[config.mk]
export PLATFORM = asap7
export DESIGN_NAME = alu_exec_unit_p
export DESIGN_NICKNAME = d
export VERILOG_FILES = /design/src/rtl/alu_exec_unit_p.sv
export SDC_FILE = /design/constraint.sdc
export NUM_CORES = 1
export LEC_CHECK = 0
export BUFFER_PORTS_ARGS = -buffer_cell BUFx2_ASAP7_75t_R
export CORE_ASPECT_RATIO = 1.75
export CORE_MARGIN = 1
export CORE_UTILIZATION = 50
export CORNER = TC
export CTS_CLUSTER_SIZE = 20
export DETAILED_ROUTE_END_ITERATION = 10
export PLACE_DENSITY = 0.66
export SLEW_MARGIN = 25
export SYNTH_ARGS = -nofsm -noshare
export SYNTH_HDL_FRONTEND = slang
export SYNTH_SLANG_ARGS = --single-unit
[constraint.sdc]
# times in ps, capacitances in fF
create_clock -name clk -period 600 [get_ports clk]
set_input_delay 180 -clock clk [delete_from_list [all_inputs] [get_ports clk]]
set_output_delay 180 -clock clk [all_outputs]
set_load 0.5 [all_outputs]
[src/rtl/alu_exec_unit_p.sv]
// alu_exec_unit_p: parametrised ALU and register-file execution core.
// Runs one command per start_cmd through IDLE/READ/EXEC/WRITE.
module alu_exec_unit_p #(
  parameter  int DATA_W   = 8,
  parameter  int NUM_REGS = 8,
  localparam int RA_W     = $clog2(NUM_REGS)
) (
  input  logic              clk,
  input  logic              rst,
  input  logic              start_cmd,
  input  logic [3:0]        op_in,
  input  logic [RA_W-1:0]   rd_in,
  input  logic [RA_W-1:0]   rs1_in,
  input  logic [RA_W-1:0]   rs2_in,
  input  logic              use_imm,
  input  logic [DATA_W-1:0] imm_in,
  output logic              busy,
  output logic              cmd_done,
  output logic              z_flag_out,
  output logic              c_flag_out,
  output logic              n_flag_out,
  output logic              v_flag_out,
  input  logic [RA_W-1:0]   dbg_addr,
  output logic [DATA_W-1:0] dbg_data
);

  localparam int SH_W = $clog2(DATA_W);
  localparam int M    = DATA_W - 1;

  localparam logic [3:0] OP_ADD = 4'd0;
  localparam logic [3:0] OP_SUB = 4'd1;
  localparam logic [3:0] OP_AND = 4'd2;
  localparam logic [3:0] OP_OR  = 4'd3;
  localparam logic [3:0] OP_XOR = 4'd4;
  localparam logic [3:0] OP_SHL = 4'd5;
  localparam logic [3:0] OP_SHR = 4'd6;
  localparam logic [3:0] OP_MOV = 4'd7;
  localparam logic [3:0] OP_ADC = 4'd8;
  localparam logic [3:0] OP_SBB = 4'd9;
  localparam logic [3:0] OP_ROL = 4'd10;
  localparam logic [3:0] OP_ROR = 4'd11;
  localparam logic [3:0] OP_ASR = 4'd12;
  localparam logic [3:0] OP_CMP = 4'd13;
  localparam logic [3:0] OP_NOT = 4'd14;
  localparam logic [3:0] OP_NEG = 4'd15;

  typedef enum logic [1:0] {
    S_IDLE, S_READ, S_EXEC, S_WRITE
  } state_t;

  state_t state_q, state_d;

  logic [3:0]        op_q, op_d;
  logic [RA_W-1:0]   rd_q, rd_d;
  logic [RA_W-1:0]   rs1_q, rs1_d;
  logic [RA_W-1:0]   rs2_q, rs2_d;
  logic              use_imm_q, use_imm_d;
  logic [DATA_W-1:0] imm_q, imm_d;
  logic [DATA_W-1:0] a_q, a_d;
  logic [DATA_W-1:0] b_q, b_d;
  logic [DATA_W-1:0] res_q, res_d;
  logic              hz_q, hz_d, hc_q, hc_d;
  logic              hn_q, hn_d, hv_q, hv_d;
  logic              z_q, z_d, c_q, c_d;
  logic              n_q, n_d, v_q, v_d;
  logic              done_q, done_d;
  logic [DATA_W-1:0] regs_q [NUM_REGS];
  logic [DATA_W-1:0] regs_d [NUM_REGS];

  logic [SH_W-1:0]   sh;
  logic [SH_W:0]     inv_sh;
  logic              cin;
  logic [DATA_W:0]   add_w, sub_w, shl_w, shr_w, asr_w;
  logic [DATA_W-1:0] rol_r, ror_r;
  logic [DATA_W-1:0] alu_res;
  logic              alu_c, alu_v;

  assign sh     = b_q[SH_W-1:0];
  assign inv_sh = (SH_W+1)'(DATA_W) - {1'b0, sh};

  // State register
  always_ff @(posedge clk) begin
    if (rst) state_q <= S_IDLE;
    else     state_q <= state_d;
  end

  // Next-state: fixed walk once a command is accepted
  always_comb begin
    state_d = state_q;
    unique case (state_q)
      S_IDLE:  if (start_cmd) state_d = S_READ;
      S_READ:  state_d = S_EXEC;
      S_EXEC:  state_d = S_WRITE;
      S_WRITE: state_d = S_IDLE;
    endcase
  end

  // Outputs decoded from state and registered flags
  always_comb begin
    busy       = (state_q != S_IDLE);
    cmd_done   = done_q;
    z_flag_out = z_q;
    c_flag_out = c_q;
    n_flag_out = n_q;
    v_flag_out = v_q;
    dbg_data   = regs_q[dbg_addr];
  end

  // ALU: result, carry and overflow from latched operands
  always_comb begin
    cin   = c_q & ((op_q == OP_ADC) | (op_q == OP_SBB));
    add_w = {1'b0, a_q} + {1'b0, b_q} + {{DATA_W{1'b0}}, cin};
    sub_w = {1'b0, a_q} - {1'b0, b_q} - {{DATA_W{1'b0}}, cin};
    shl_w = {1'b0, a_q} << sh;
    shr_w = {a_q, 1'b0} >> sh;
    asr_w = $signed({a_q, 1'b0}) >>> sh;
    rol_r = (a_q << sh) | (a_q >> inv_sh);
    ror_r = (a_q >> sh) | (a_q << inv_sh);
    alu_res = '0;
    alu_c   = 1'b0;
    alu_v   = 1'b0;
    unique case (op_q)
      OP_ADD, OP_ADC: begin
        alu_res = add_w[M:0];
        alu_c   = add_w[DATA_W];
        alu_v   = (a_q[M] == b_q[M]) & (alu_res[M] != a_q[M]);
      end
      OP_SUB, OP_SBB, OP_CMP: begin
        alu_res = sub_w[M:0];
        alu_c   = sub_w[DATA_W];
        alu_v   = (a_q[M] != b_q[M]) & (alu_res[M] != a_q[M]);
      end
      OP_AND: alu_res = a_q & b_q;
      OP_OR:  alu_res = a_q | b_q;
      OP_XOR: alu_res = a_q ^ b_q;
      OP_MOV: alu_res = b_q;
      OP_NOT: alu_res = ~a_q;
      OP_SHL: begin
        alu_res = shl_w[M:0];
        alu_c   = shl_w[DATA_W];
      end
      OP_SHR: begin
        alu_res = shr_w[DATA_W:1];
        alu_c   = shr_w[0];
      end
      OP_ASR: begin
        alu_res = asr_w[DATA_W:1];
        alu_c   = asr_w[0];
      end
      OP_ROL: begin
        alu_res = rol_r;
        alu_c   = rol_r[0];
      end
      OP_ROR: begin
        alu_res = ror_r;
        alu_c   = ror_r[M];
      end
      OP_NEG: begin
        alu_res = '0 - a_q;
        alu_c   = |a_q;
        alu_v   = a_q[M] & alu_res[M];
      end
    endcase
    // A zero shift/rotate leaves A untouched and shifts nothing out
    if (sh == '0 && (op_q == OP_SHL || op_q == OP_SHR ||
        op_q == OP_ASR || op_q == OP_ROL || op_q == OP_ROR))
      alu_c = 1'b0;
  end

  // Datapath next values per FSM phase
  always_comb begin
    op_d      = op_q;
    rd_d      = rd_q;
    rs1_d     = rs1_q;
    rs2_d     = rs2_q;
    use_imm_d = use_imm_q;
    imm_d     = imm_q;
    a_d       = a_q;
    b_d       = b_q;
    res_d     = res_q;
    hz_d      = hz_q;
    hc_d      = hc_q;
    hn_d      = hn_q;
    hv_d      = hv_q;
    z_d       = z_q;
    c_d       = c_q;
    n_d       = n_q;
    v_d       = v_q;
    done_d    = 1'b0;
    regs_d    = regs_q;
    unique case (state_q)
      S_IDLE: begin
        if (start_cmd) begin
          op_d      = op_in;
          rd_d      = rd_in;
          rs1_d     = rs1_in;
          rs2_d     = rs2_in;
          use_imm_d = use_imm;
          imm_d     = imm_in;
        end
      end
      S_READ: begin
        a_d = regs_q[rs1_q];
        b_d = use_imm_q ? imm_q : regs_q[rs2_q];
      end
      S_EXEC: begin
        res_d = alu_res;
        hz_d  = (alu_res == '0);
        hc_d  = alu_c;
        hn_d  = alu_res[M];
        hv_d  = alu_v;
      end
      S_WRITE: begin
        if (op_q != OP_CMP) regs_d[rd_q] = res_q;
        z_d    = hz_q;
        c_d    = hc_q;
        n_d    = hn_q;
        v_d    = hv_q;
        done_d = 1'b1;
      end
    endcase
  end

  // Datapath, flag and register-file storage
  always_ff @(posedge clk) begin
    if (rst) begin
      op_q      <= '0;
      rd_q      <= '0;
      rs1_q     <= '0;
      rs2_q     <= '0;
      use_imm_q <= 1'b0;
      imm_q     <= '0;
      a_q       <= '0;
      b_q       <= '0;
      res_q     <= '0;
      hz_q      <= 1'b0;
      hc_q      <= 1'b0;
      hn_q      <= 1'b0;
      hv_q      <= 1'b0;
      z_q       <= 1'b0;
      c_q       <= 1'b0;
      n_q       <= 1'b0;
      v_q       <= 1'b0;
      done_q    <= 1'b0;
      for (int i = 0; i < NUM_REGS; i++) regs_q[i] <= '0;
    end else begin
      op_q      <= op_d;
      rd_q      <= rd_d;
      rs1_q     <= rs1_d;
      rs2_q     <= rs2_d;
      use_imm_q <= use_imm_d;
      imm_q     <= imm_d;
      a_q       <= a_d;
      b_q       <= b_d;
      res_q     <= res_d;
      hz_q      <= hz_d;
      hc_q      <= hc_d;
      hn_q      <= hn_d;
      hv_q      <= hv_d;
      z_q       <= z_d;
      c_q       <= c_d;
      n_q       <= n_d;
      v_q       <= v_d;
      done_q    <= done_d;
      regs_q    <= regs_d;
    end
  end

endmodule

==> results.md, run 1 <==
- complete, no violations — status
- 1,210 — layout net count
- 60 ps — FF-to-FF setup slack
- 0.2507 — area share of the largest cell type after synthesis
- dbg_data[2] — endpoint of the worst setup timing path
- 0.2910 — normalized max-slew margin
- 420 ps — required time of the worst setup path
- 0 — GR Overflow Total
- 0.1293 — aggregate global-route resource usage
- 1768 MHz — maximum achievable frequency
- 4 — H-tree Lvls
- 565.6 ps — min Tclk post-route
- OA211x2_ASAP7_75t_R (223), NAND2x1_ASAP7_75t_R (197), DFFHQNx1_ASAP7_75t_R (118) — top library cells by usage in the layout, fill and taps aside
- no — unrepaired setup endpoints after global routing
- 24 — Crit Path Max Fanout
- 4 — router iterations before antenna repair
- primary input to primary output — category of the most critical setup path
- 0 — number of design rule violations left after detail routing
- 0 — proportion of register bits with asynchronous set or reset after synthesis
- 0 — number of hold-repair buffers added at the cts stage
- 0.5424 — post-layout utilization of the core
- 120 — CTS sink cnt
- flip-flop to flip-flop — worst hold path type
- 0.9427 — share of the cycle needed by the critical path after routing
- primary output — endpoint type of the worst setup path
- BUFx8_ASAP7_75t_R — clk root buf
- 0 — antenna violation net count after detailed routing
- 0 — pins over their slew limit
- 0 — number of max-capacitance violations reported
- 0 — number of instances resized during post-cts repair
- 7.950 ps — Worst Clk Skew
- DFFHQNx1_ASAP7_75t_R (25%), OA211x2_ASAP7_75t_R (19%), NAND2x1_ASAP7_75t_R (12%) — Area contributors post-synth
- hz_q — end of the worst register-to-register path
- 0 — Final Hold Vio Count
- 352.7 sq um — full die area
- 81 — site row count
- 12 ps — clock-pin slew reported for the worst setup and hold paths after clock tree synthesis
- dbg_addr[1] — CP startpoint
- 1,205 — Mapped Cells
- 42 — number of placed I/O pins
- 80 ps — source-to-sink clock delay at the later pin of the worst-skew pair
- 2 — CTS max path bufs
- 0.6133 — weighted congestion at the end of routability-driven global placement
- built — clock tree from TritonCTS
- 6323 nW/um^2 — cell area power density
- 139.6 sq um — cell area after technology mapping
- 2123 uV — Max IR drop VDD
- 2.832 um — routed wirelength normalized by instance count
- 0 — Antenna diodes
- DFFHQNx1_ASAP7_75t_R — most frequently used flop master after synthesis
- 0.5073 — Initial Utilization
- primary input — element type at the critical path start
- 0.2507 — post-synthesis sequential area ratio
- 9,873 — via count of the first global-routing pass
- 17 — number of buffers added by the clock tree synthesis step
- 2911 um — HPWL reported at the end of detailed placement
- OA211x2_ASAP7_75t_R — most frequent standard cell in the layout excluding fill and tap cells
- 0 ps — sum of negative setup slack
- 15 — R2R cell count
- 142.4 nW — static leakage power
- op_q[3] — startpoint of the worst-slack reg-to-reg timing path
- 0.3768 — share of layout cells above drive strength 1
- 423 — drt initial violations
- 11,439 — vias post-DR
- 1,239 — synthesized net count
- 1,351 — Final Non-Filler Cells
- 0.1159 sq um — Post-Syn Area per Cell
- 8.467 — post-DR vias/cell
- 226.9 ps — slew at the pin closest to its max-slew limit
- 0 — final number of setup-violating endpoints
- 45 — count of cell types in the netlist
- 3826 um — Routed Wire Length
- 275.2 sq um — core footprint
- 41 — count of buffers inserted at the top-level ports
- 6.904% — area grow syn2layout
- DFFHQNx1_ASAP7_75t_R — post-synthesis cell type with the largest combined area
- 81 — largest net degree at the start of global routing
- 386 ps — Arr. time, crit path
- 0 — post-CTS setup buffers
- 1 — number of warning messages in the yosys log
- 14.63 um — width of the chip
- 120 — number of register bits inferred by synthesis
- 1,319 — number of placed instances with taps included
- 5636 um — global-route wire length before repair
- 24.10 um — die height
-- routing by layer --
metal	wire length, um	vias to the layer above	global-route usage	part of all wire
M1	-	4257	-	-
M7	16	-	0.004721	0.0042
M4	279	110	0.01858	0.073
M6	1	6	0.0001788	0.00026
M2	1202	6331	0.2529	0.31
M3	2198	729	0.3079	0.57
M5	126	6	0.03625	0.033
-- cells in the mapped netlist, types with 2 or more instances --
library cell,number
INVx2_ASAP7_75t_R,2
OAI21x1_ASAP7_75t_R,8
FAx1_ASAP7_75t_R,6
AND4x1_ASAP7_75t_R,19
INVx1_ASAP7_75t_R,96
XNOR2x2_ASAP7_75t_R,12
AOI21x1_ASAP7_75t_R,12
INVx3_ASAP7_75t_R,2
AO221x1_ASAP7_75t_R,3
MAJx2_ASAP7_75t_R,6
BUFx6f_ASAP7_75t_R,7
AND3x1_ASAP7_75t_R,27
AND5x1_ASAP7_75t_R,6
OR4x1_ASAP7_75t_R,11
NOR2x2_ASAP7_75t_R,3
OA211x2_ASAP7_75t_R,223
AO21x1_ASAP7_75t_R,95
AOI22x1_ASAP7_75t_R,3
AO22x1_ASAP7_75t_R,4
NAND2x1_ASAP7_75t_R,197
OR3x1_ASAP7_75t_R,69
OA21x2_ASAP7_75t_R,36
OA33x2_ASAP7_75t_R,2
BUFx4f_ASAP7_75t_R,4
BUFx3_ASAP7_75t_R,11
AOI211x1_ASAP7_75t_R,12
AO32x1_ASAP7_75t_R,14
BUFx2_ASAP7_75t_R,89
XOR2x2_ASAP7_75t_R,11
NOR2x1_ASAP7_75t_R,34
AO211x2_ASAP7_75t_R,4
OR5x1_ASAP7_75t_R,2
OR2x2_ASAP7_75t_R,14
OA22x2_ASAP7_75t_R,4
DFFHQNx1_ASAP7_75t_R,120
NOR3x1_ASAP7_75t_R,2
AND2x2_ASAP7_75t_R,27
-- per-stage QoR --
stage / instance area (sq um) / power, mW / worst slack, ps / hold WS, ps
floorplan: 139.6 / 0.4998 / 26.28 / 56.49
global placement: 140.6 / 0.5292 / 39.29 / 59.16
detailed placement: 140.6 / 0.5295 / 38.46 / 60.34
CTS: 149.2 / 0.9419 / 37.19 / 60.38
global route: 149.2 / 0.9621 / 30.02 / 61.50
finish: 149.2 / 0.9436 / 34.37 / 60.38
-- how the worst min path moves through the flow --
stage,from,depth (start not counted),to,slack (ps)
after floorplan,res_q[4],1,res_q[4],56
after global placement,res_q[0],1,res_q[0],59
after detailed placement,res_q[0],1,res_q[0],60
after CTS,res_q[0],1,res_q[0],60
after global routing,res_q[0],1,res_q[0],61
final,res_q[0],1,res_q[0],60
-- sequential cells by signal (all words and copies together) (netlist names), 2 cells and up --
register,flops
b_q,8
rs1_q,3
rd_q,3
regs_q,64
op_q,4
res_q,8
state_q,2
rs2_q,3
a_q,8
imm_q,8
-- area by class of cell --
type | instances | area, sq um
inverters | 100 | 4.476
well taps | 162 | 4.724
repair buffers | 63 | 5.205
clock inverters | 4 | 0.3208
flip-flops and latches | 120 | 35.02
multi-input cells | 874 | 91.21
fillers | 1504 | 125.9
clock buffers | 28 | 8.281
-- where the power goes --
part           leakage [nW]  switching [mW]  total, mW  internal [mW]
logic                   102           0.131      0.250          0.118
registers              26.7          0.0231      0.278          0.255
clock network          13.4           0.120      0.416          0.296
-- critical path, cell delays in order --
cell,delay (ps)
BUFx2_ASAP7_75t_R,41
BUFx6f_ASAP7_75t_R,42
NAND2x1_ASAP7_75t_R,12
OA211x2_ASAP7_75t_R,36
OR3x1_ASAP7_75t_R,30
OA21x2_ASAP7_75t_R,18
BUFx2_ASAP7_75t_R,18
-- kinds of logic after synthesis --
group                    Yosys count  share of synthesized area
XOR/XNOR                          25                    0.02893
adder cells (fa/ha/maj)           12                    0.01441
AND/OR/NAND/NOR                  411                     0.2646
flip-flops                       120                     0.2507
AO/OA/AOI/OAI                    426                     0.3454
buffers and inverters            211                    0.09598
No activity file was read; power rests on OpenSTA's default activity.
==> run 2: changes to the inputs <==
- CTS_CLUSTER_DIAMETER: unset -> 50
- clock period: 600 -> 710 ps (I/O delays scaled with it)
==> results.md, run 2 (synthesized netlist as in run 1, its figures left out) <==
- complete, no violations — status
- 0 — pins over their slew limit
- 10.76 ps — Worst Clk Skew
- primary input — element type at the critical path start
- 0 — number of max-capacitance violations reported
- regs_q — Top reg by flops
- 5640 um — global-route wire length before repair
- flip-flop to flip-flop — worst hold path type
- 8.454 — post-DR vias/cell
- res_q[4] — min-delay src
- 4 — H-tree Lvls
- 83 ps — source-to-sink clock delay at the later pin of the worst-skew pair
- 0.3747 — share of layout cells above drive strength 1
- 1,543 — Filler Cells Inserted
- 0 — GR Overflow Total
- OA211x2_ASAP7_75t_R (223), NAND2x1_ASAP7_75t_R (197), DFFHQNx1_ASAP7_75t_R (118) — top library cells by usage in the layout, fill and taps aside
- 14.63 um — width of the chip
- 3818 um — Routed Wire Length
- 2 — CTS max path bufs
- 221.1 ps — slew at the pin closest to its max-slew limit
- BUFx8_ASAP7_75t_R — clk root buf
- 2158 um — M3 WL
- 41 — count of buffers inserted at the top-level ports
- 2.834 um — routed wirelength normalized by instance count
- 4 — router iterations before antenna repair
- 2047 uV — Max IR drop VDD
- 17 — number of buffers added by the clock tree synthesis step
- primary input to primary output — category of the most critical setup path
- 91.21 sq um — Multi-input gate area
- 497 ps — required time of the worst setup path
- 0 ps — sum of negative setup slack
- 1,208 — layout net count
- 5.985% — area grow syn2layout
- 1543 MHz — maximum achievable frequency
- 269 um — Detail Route M4 WL
- 140.2 nW — static leakage power
- 0.3090 — normalized max-slew margin
- hz_q — end of the worst register-to-register path
- 0.5073 — Initial Utilization
- 275.2 sq um — core footprint
- 148.0 sq um — cell area after layout
- 0.9126 — share of the cycle needed by the critical path after routing
- 647.9 ps — min Tclk post-route
- 1 — Min-Delay Path Depth
- 0 — antenna violation net count after detailed routing
- 81 — site row count
- OA211x2_ASAP7_75t_R — most frequent standard cell in the layout excluding fill and tap cells
- 35.02 sq um — Sequential Area
- 42 — number of placed I/O pins
- 0 — post-CTS setup buffers
- op_q[3] — startpoint of the worst-slack reg-to-reg timing path
- res_q[4] — Hold Path End
- 0 — number of design rule violations left after detail routing
- 24.10 um — die height
- primary output — endpoint type of the worst setup path
- 0 — Final Hold Vio Count
- 1207 um — wire length on M2
- 2884 um — HPWL reported at the end of detailed placement
- 0.6162 — weighted congestion at the end of routability-driven global placement
- 140.2 sq um — placed cell area
- 0 — number of hold-repair buffers added at the cts stage
- 5162 nW/um^2 — cell area power density
- 0 — Antenna diodes
- 0.1294 — aggregate global-route resource usage
- no — unrepaired setup endpoints after global routing
- 0 — final number of setup-violating endpoints
- 0 — number of instances resized during post-cts repair
- 11,388 — vias post-DR
- 295 — drt initial violations
- 64 — flip-flop count of the largest register after layout
- 63 — largest net degree at the start of global routing
- 15 — R2R cell count
- 17 — Crit Path Max Fanout
- 144 ps — FF-to-FF setup slack
- 435 ps — Arr. time, crit path
- 352.7 sq um — full die area
- 9,902 — via count of the first global-routing pass
- built — clock tree from TritonCTS
- 120 — CTS sink cnt
- 11 ps — clock-pin slew reported for the worst setup and hold paths after clock tree synthesis
-- run 2: changes by cell type in the layout (fill, tap and decap cells not counted) --
cell,before,now
INVx5_ASAP7_75t_R,1,0
INVx3_ASAP7_75t_R,5,4
BUFx24_ASAP7_75t_R,5,2
BUFx3_ASAP7_75t_R,17,19
BUFx6f_ASAP7_75t_R,5,1
BUFx10_ASAP7_75t_R,1,4
-- run 2: worst max-delay path: stages --
cell and delay [ps]:
BUFx2_ASAP7_75t_R 36, INVx1_ASAP7_75t_R 53, OA211x2_ASAP7_75t_R 61, OR3x1_ASAP7_75t_R 30, OA21x2_ASAP7_75t_R 20, BUFx2_ASAP7_75t_R 20
-- run 2: stage by stage --
stage	power [mW]	setup WS, ps	instances	hold WS, ps	util
after floorplan	0.4224	119.3	1205	56.49	-
after global placement	0.4453	68.73	1317	58.94	0.5096
after detailed placement	0.4458	66.57	1317	59.25	0.5096
after CTS	0.7621	66.94	1347	59.81	0.5377
after global routing	0.7792	57.33	1347	61.28	0.5377
final	0.7638	62.08	1347	59.90	0.5377
-- run 2: layout make-up --
type	count	area share
clock buffers	28	0.05124
well taps	162	0.03193
inverters	100	0.03025
multi-input cells	874	0.6165
clock inverters	2	0.0009854
repair buffers	61	0.03242
flip-flops and latches	120	0.2367
-- run 2: worst max-delay path by stage --
stage           startpoint           to  slack [ps]  cells after the start
5_1_grt        dbg_addr[0]  dbg_data[4]          57                      6
3_3_place_gp   dbg_addr[0]  dbg_data[4]          69                      6
3_5_place_dp   dbg_addr[0]  dbg_data[4]          67                      6
2_1_floorplan  dbg_addr[1]  dbg_data[3]         119                      6
6_report       dbg_addr[0]  dbg_data[6]          62                      6
4_1_cts        dbg_addr[0]  dbg_data[4]          67                      6
-- run 2: routing by layer --
metal  track usage  share of wire
M2          0.2500           0.32
M3          0.3041           0.57
M4         0.01734          0.070
M5         0.04989          0.048
M6               0              0
M7               0              0
-- run 2: report_power, final --
part / internal [mW] / switching [mW]
Combinational: 0.0990 / 0.110
Clock: 0.224 / 0.0959
Sequential: 0.215 / 0.0196
Total: 0.538 / 0.225
==> run 3: changes to the inputs <==
- clock period: 710 -> 760 ps (I/O delays scaled with it)
==> results.md, run 3 (synthesized netlist as in run 1, its figures left out) <==
- complete, no violations — status
- 0 — number of hold-repair buffers added at the cts stage
- 0.1291 — aggregate global-route resource usage
- dbg_addr[0] — CP startpoint
- 1466 MHz — maximum achievable frequency
- 9,956 — via count of the first global-routing pass
- 4887 nW/um^2 — cell area power density
- 340 — drt initial violations
- 0 — number of max-capacitance violations reported
- 140.4 nW — static leakage power
- 0 — number of design rule violations left after detail routing
- 454 ps — Arr. time, crit path
- 5618 um — global-route wire length before repair
- 532 ps — required time of the worst setup path
- 0 — antenna violation net count after detailed routing
- 64 — flip-flop count of the largest register after layout
- 8.576 — post-DR vias/cell
- 42 — number of placed I/O pins
- flip-flop to flip-flop — worst hold path type
- primary input — element type at the critical path start
- 2.835 um — routed wirelength normalized by instance count
- 41 — count of buffers inserted at the top-level ports
- 0 — post-CTS setup buffers
- 314 um — Detail Route M4 WL
- 218.4 ps — slew at the pin closest to its max-slew limit
- 0 — Antenna diodes
- 4 — router iterations before antenna repair
- 0.5381 — post-layout utilization of the core
- 1,314 — number of placed instances with taps included
- 0.3736 — share of layout cells above drive strength 1
- 24.10 um — die height
- 7.142 ps — Worst Clk Skew
- 0 — final number of setup-violating endpoints
- 2 — CTS max path bufs
- 0.3174 — normalized max-slew margin
- 275.2 sq um — core footprint
- 81 — site row count
- 3813 um — Routed Wire Length
- 82.35 ps — Place WS
- res_q[0] — min-delay src
- 6.058% — area grow syn2layout
- 17 — number of buffers added by the clock tree synthesis step
- 79 ps — source-to-sink clock delay at the later pin of the worst-skew pair
- regs_q — Top reg by flops
- 11 ps — clock-pin slew reported for the worst setup and hold paths after clock tree synthesis
- 1,345 — Final Non-Filler Cells
- op_q[3] — startpoint of the worst-slack reg-to-reg timing path
- 1165 um — wire length on M2
- 352.7 sq um — full die area
- BUFx8_ASAP7_75t_R — clk root buf
- 2884 um — HPWL reported at the end of detailed placement
- OA211x2_ASAP7_75t_R — most frequent standard cell in the layout excluding fill and tap cells
- 0 — number of instances resized during post-cts repair
- 681.9 ps — min Tclk post-route
- 4 — H-tree Lvls
- 17 — Crit Path Max Fanout
- 1985 uV — Max IR drop VDD
- 0 — pins over their slew limit
- 0.6065 — weighted congestion at the end of routability-driven global placement
- 78.07 ps — worst-case setup margin in the final layout
- 14.63 um — width of the chip
- 11,535 — vias post-DR
- 1,205 — layout net count
- 120 — CTS sink cnt
- 2160 um — M3 WL
- 1 — Min-Delay Path Depth
- built — clock tree from TritonCTS
- 1,546 — Filler Cells Inserted
- 0.8973 — share of the cycle needed by the critical path after routing
- 15 — R2R cell count
- 0.5073 — Initial Utilization
- 0 — Final Hold Vio Count
- OA211x2_ASAP7_75t_R (223), NAND2x1_ASAP7_75t_R (197), DFFHQNx1_ASAP7_75t_R (118) — top library cells by usage in the layout, fill and taps aside
- 64 — largest net degree at the start of global routing
- 0 ps — sum of negative setup slack
- no — unrepaired setup endpoints after global routing
- primary input to primary output — category of the most critical setup path
- primary output — endpoint type of the worst setup path
- 0 — GR Overflow Total
[run 3: cell count changes in the layout (fill, tap and decap cells not counted)]
cell                delta
BUFx3_ASAP7_75t_R      -4
BUFx2_ASAP7_75t_R      +2
BUFx10_ASAP7_75t_R     -1
BUFx24_ASAP7_75t_R     +1
BUFx6f_ASAP7_75t_R     +1
INVx3_ASAP7_75t_R      -1
[run 3: worst max-delay path: stages]
cell and delay, ps:
BUFx2_ASAP7_75t_R 37, INVx1_ASAP7_75t_R 54, OA211x2_ASAP7_75t_R 63, AO21x1_ASAP7_75t_R 23, OA21x2_ASAP7_75t_R 26, BUFx2_ASAP7_75t_R 20
[run 3: path summary, 6_finish.rpt]
path | to | slack, ps
setup reg to reg | hz_q | 189
setup / recovery | dbg_data[4] | 78
hold / removal | res_q[0] | 60
hold reg to reg | res_q[0] | 60
[run 3: routing by layer]
metal,global-route usage,share of wire
M3,0.3059,0.57
M4,0.02368,0.082
M2,0.2448,0.31
M7,0.001731,0.0016
M6,0,0.00026
M5,0.04409,0.043
[run 3: cell type report]
type / count / area [sq um] / area share
Clock inverter: 1 / 0.07290 / 0.0004924
Tap cell: 162 / 4.724 / 0.03191
Timing Repair Buffer: 58 / 4.593 / 0.03102
Inverter: 100 / 4.476 / 0.03023
Sequential cell: 120 / 35.02 / 0.2365
Clock buffer: 30 / 7.961 / 0.05377
Multi-Input combinational cell: 874 / 91.21 / 0.6161
[run 3: report_power, final]
part           total [mW]  leakage [nW]  switching (mW)  internal, mW
sequential          0.220          26.7          0.0192         0.201
combinational       0.195           101           0.102        0.0924
clock               0.308          12.4          0.0895         0.219
total               0.724           140           0.211         0.512
[run 3: stage by stage]
step	power (mW)	hold slack [ps]	cell area, sq um
after floorplan	0.3946	56.49	139.6
after global placement	0.4160	59.03	140.0
after detailed placement	0.4164	59.04	140.0
after CTS	0.7228	60.54	148.1
after global routing	0.7381	62.94	148.1
final	0.7235	60.24	148.1
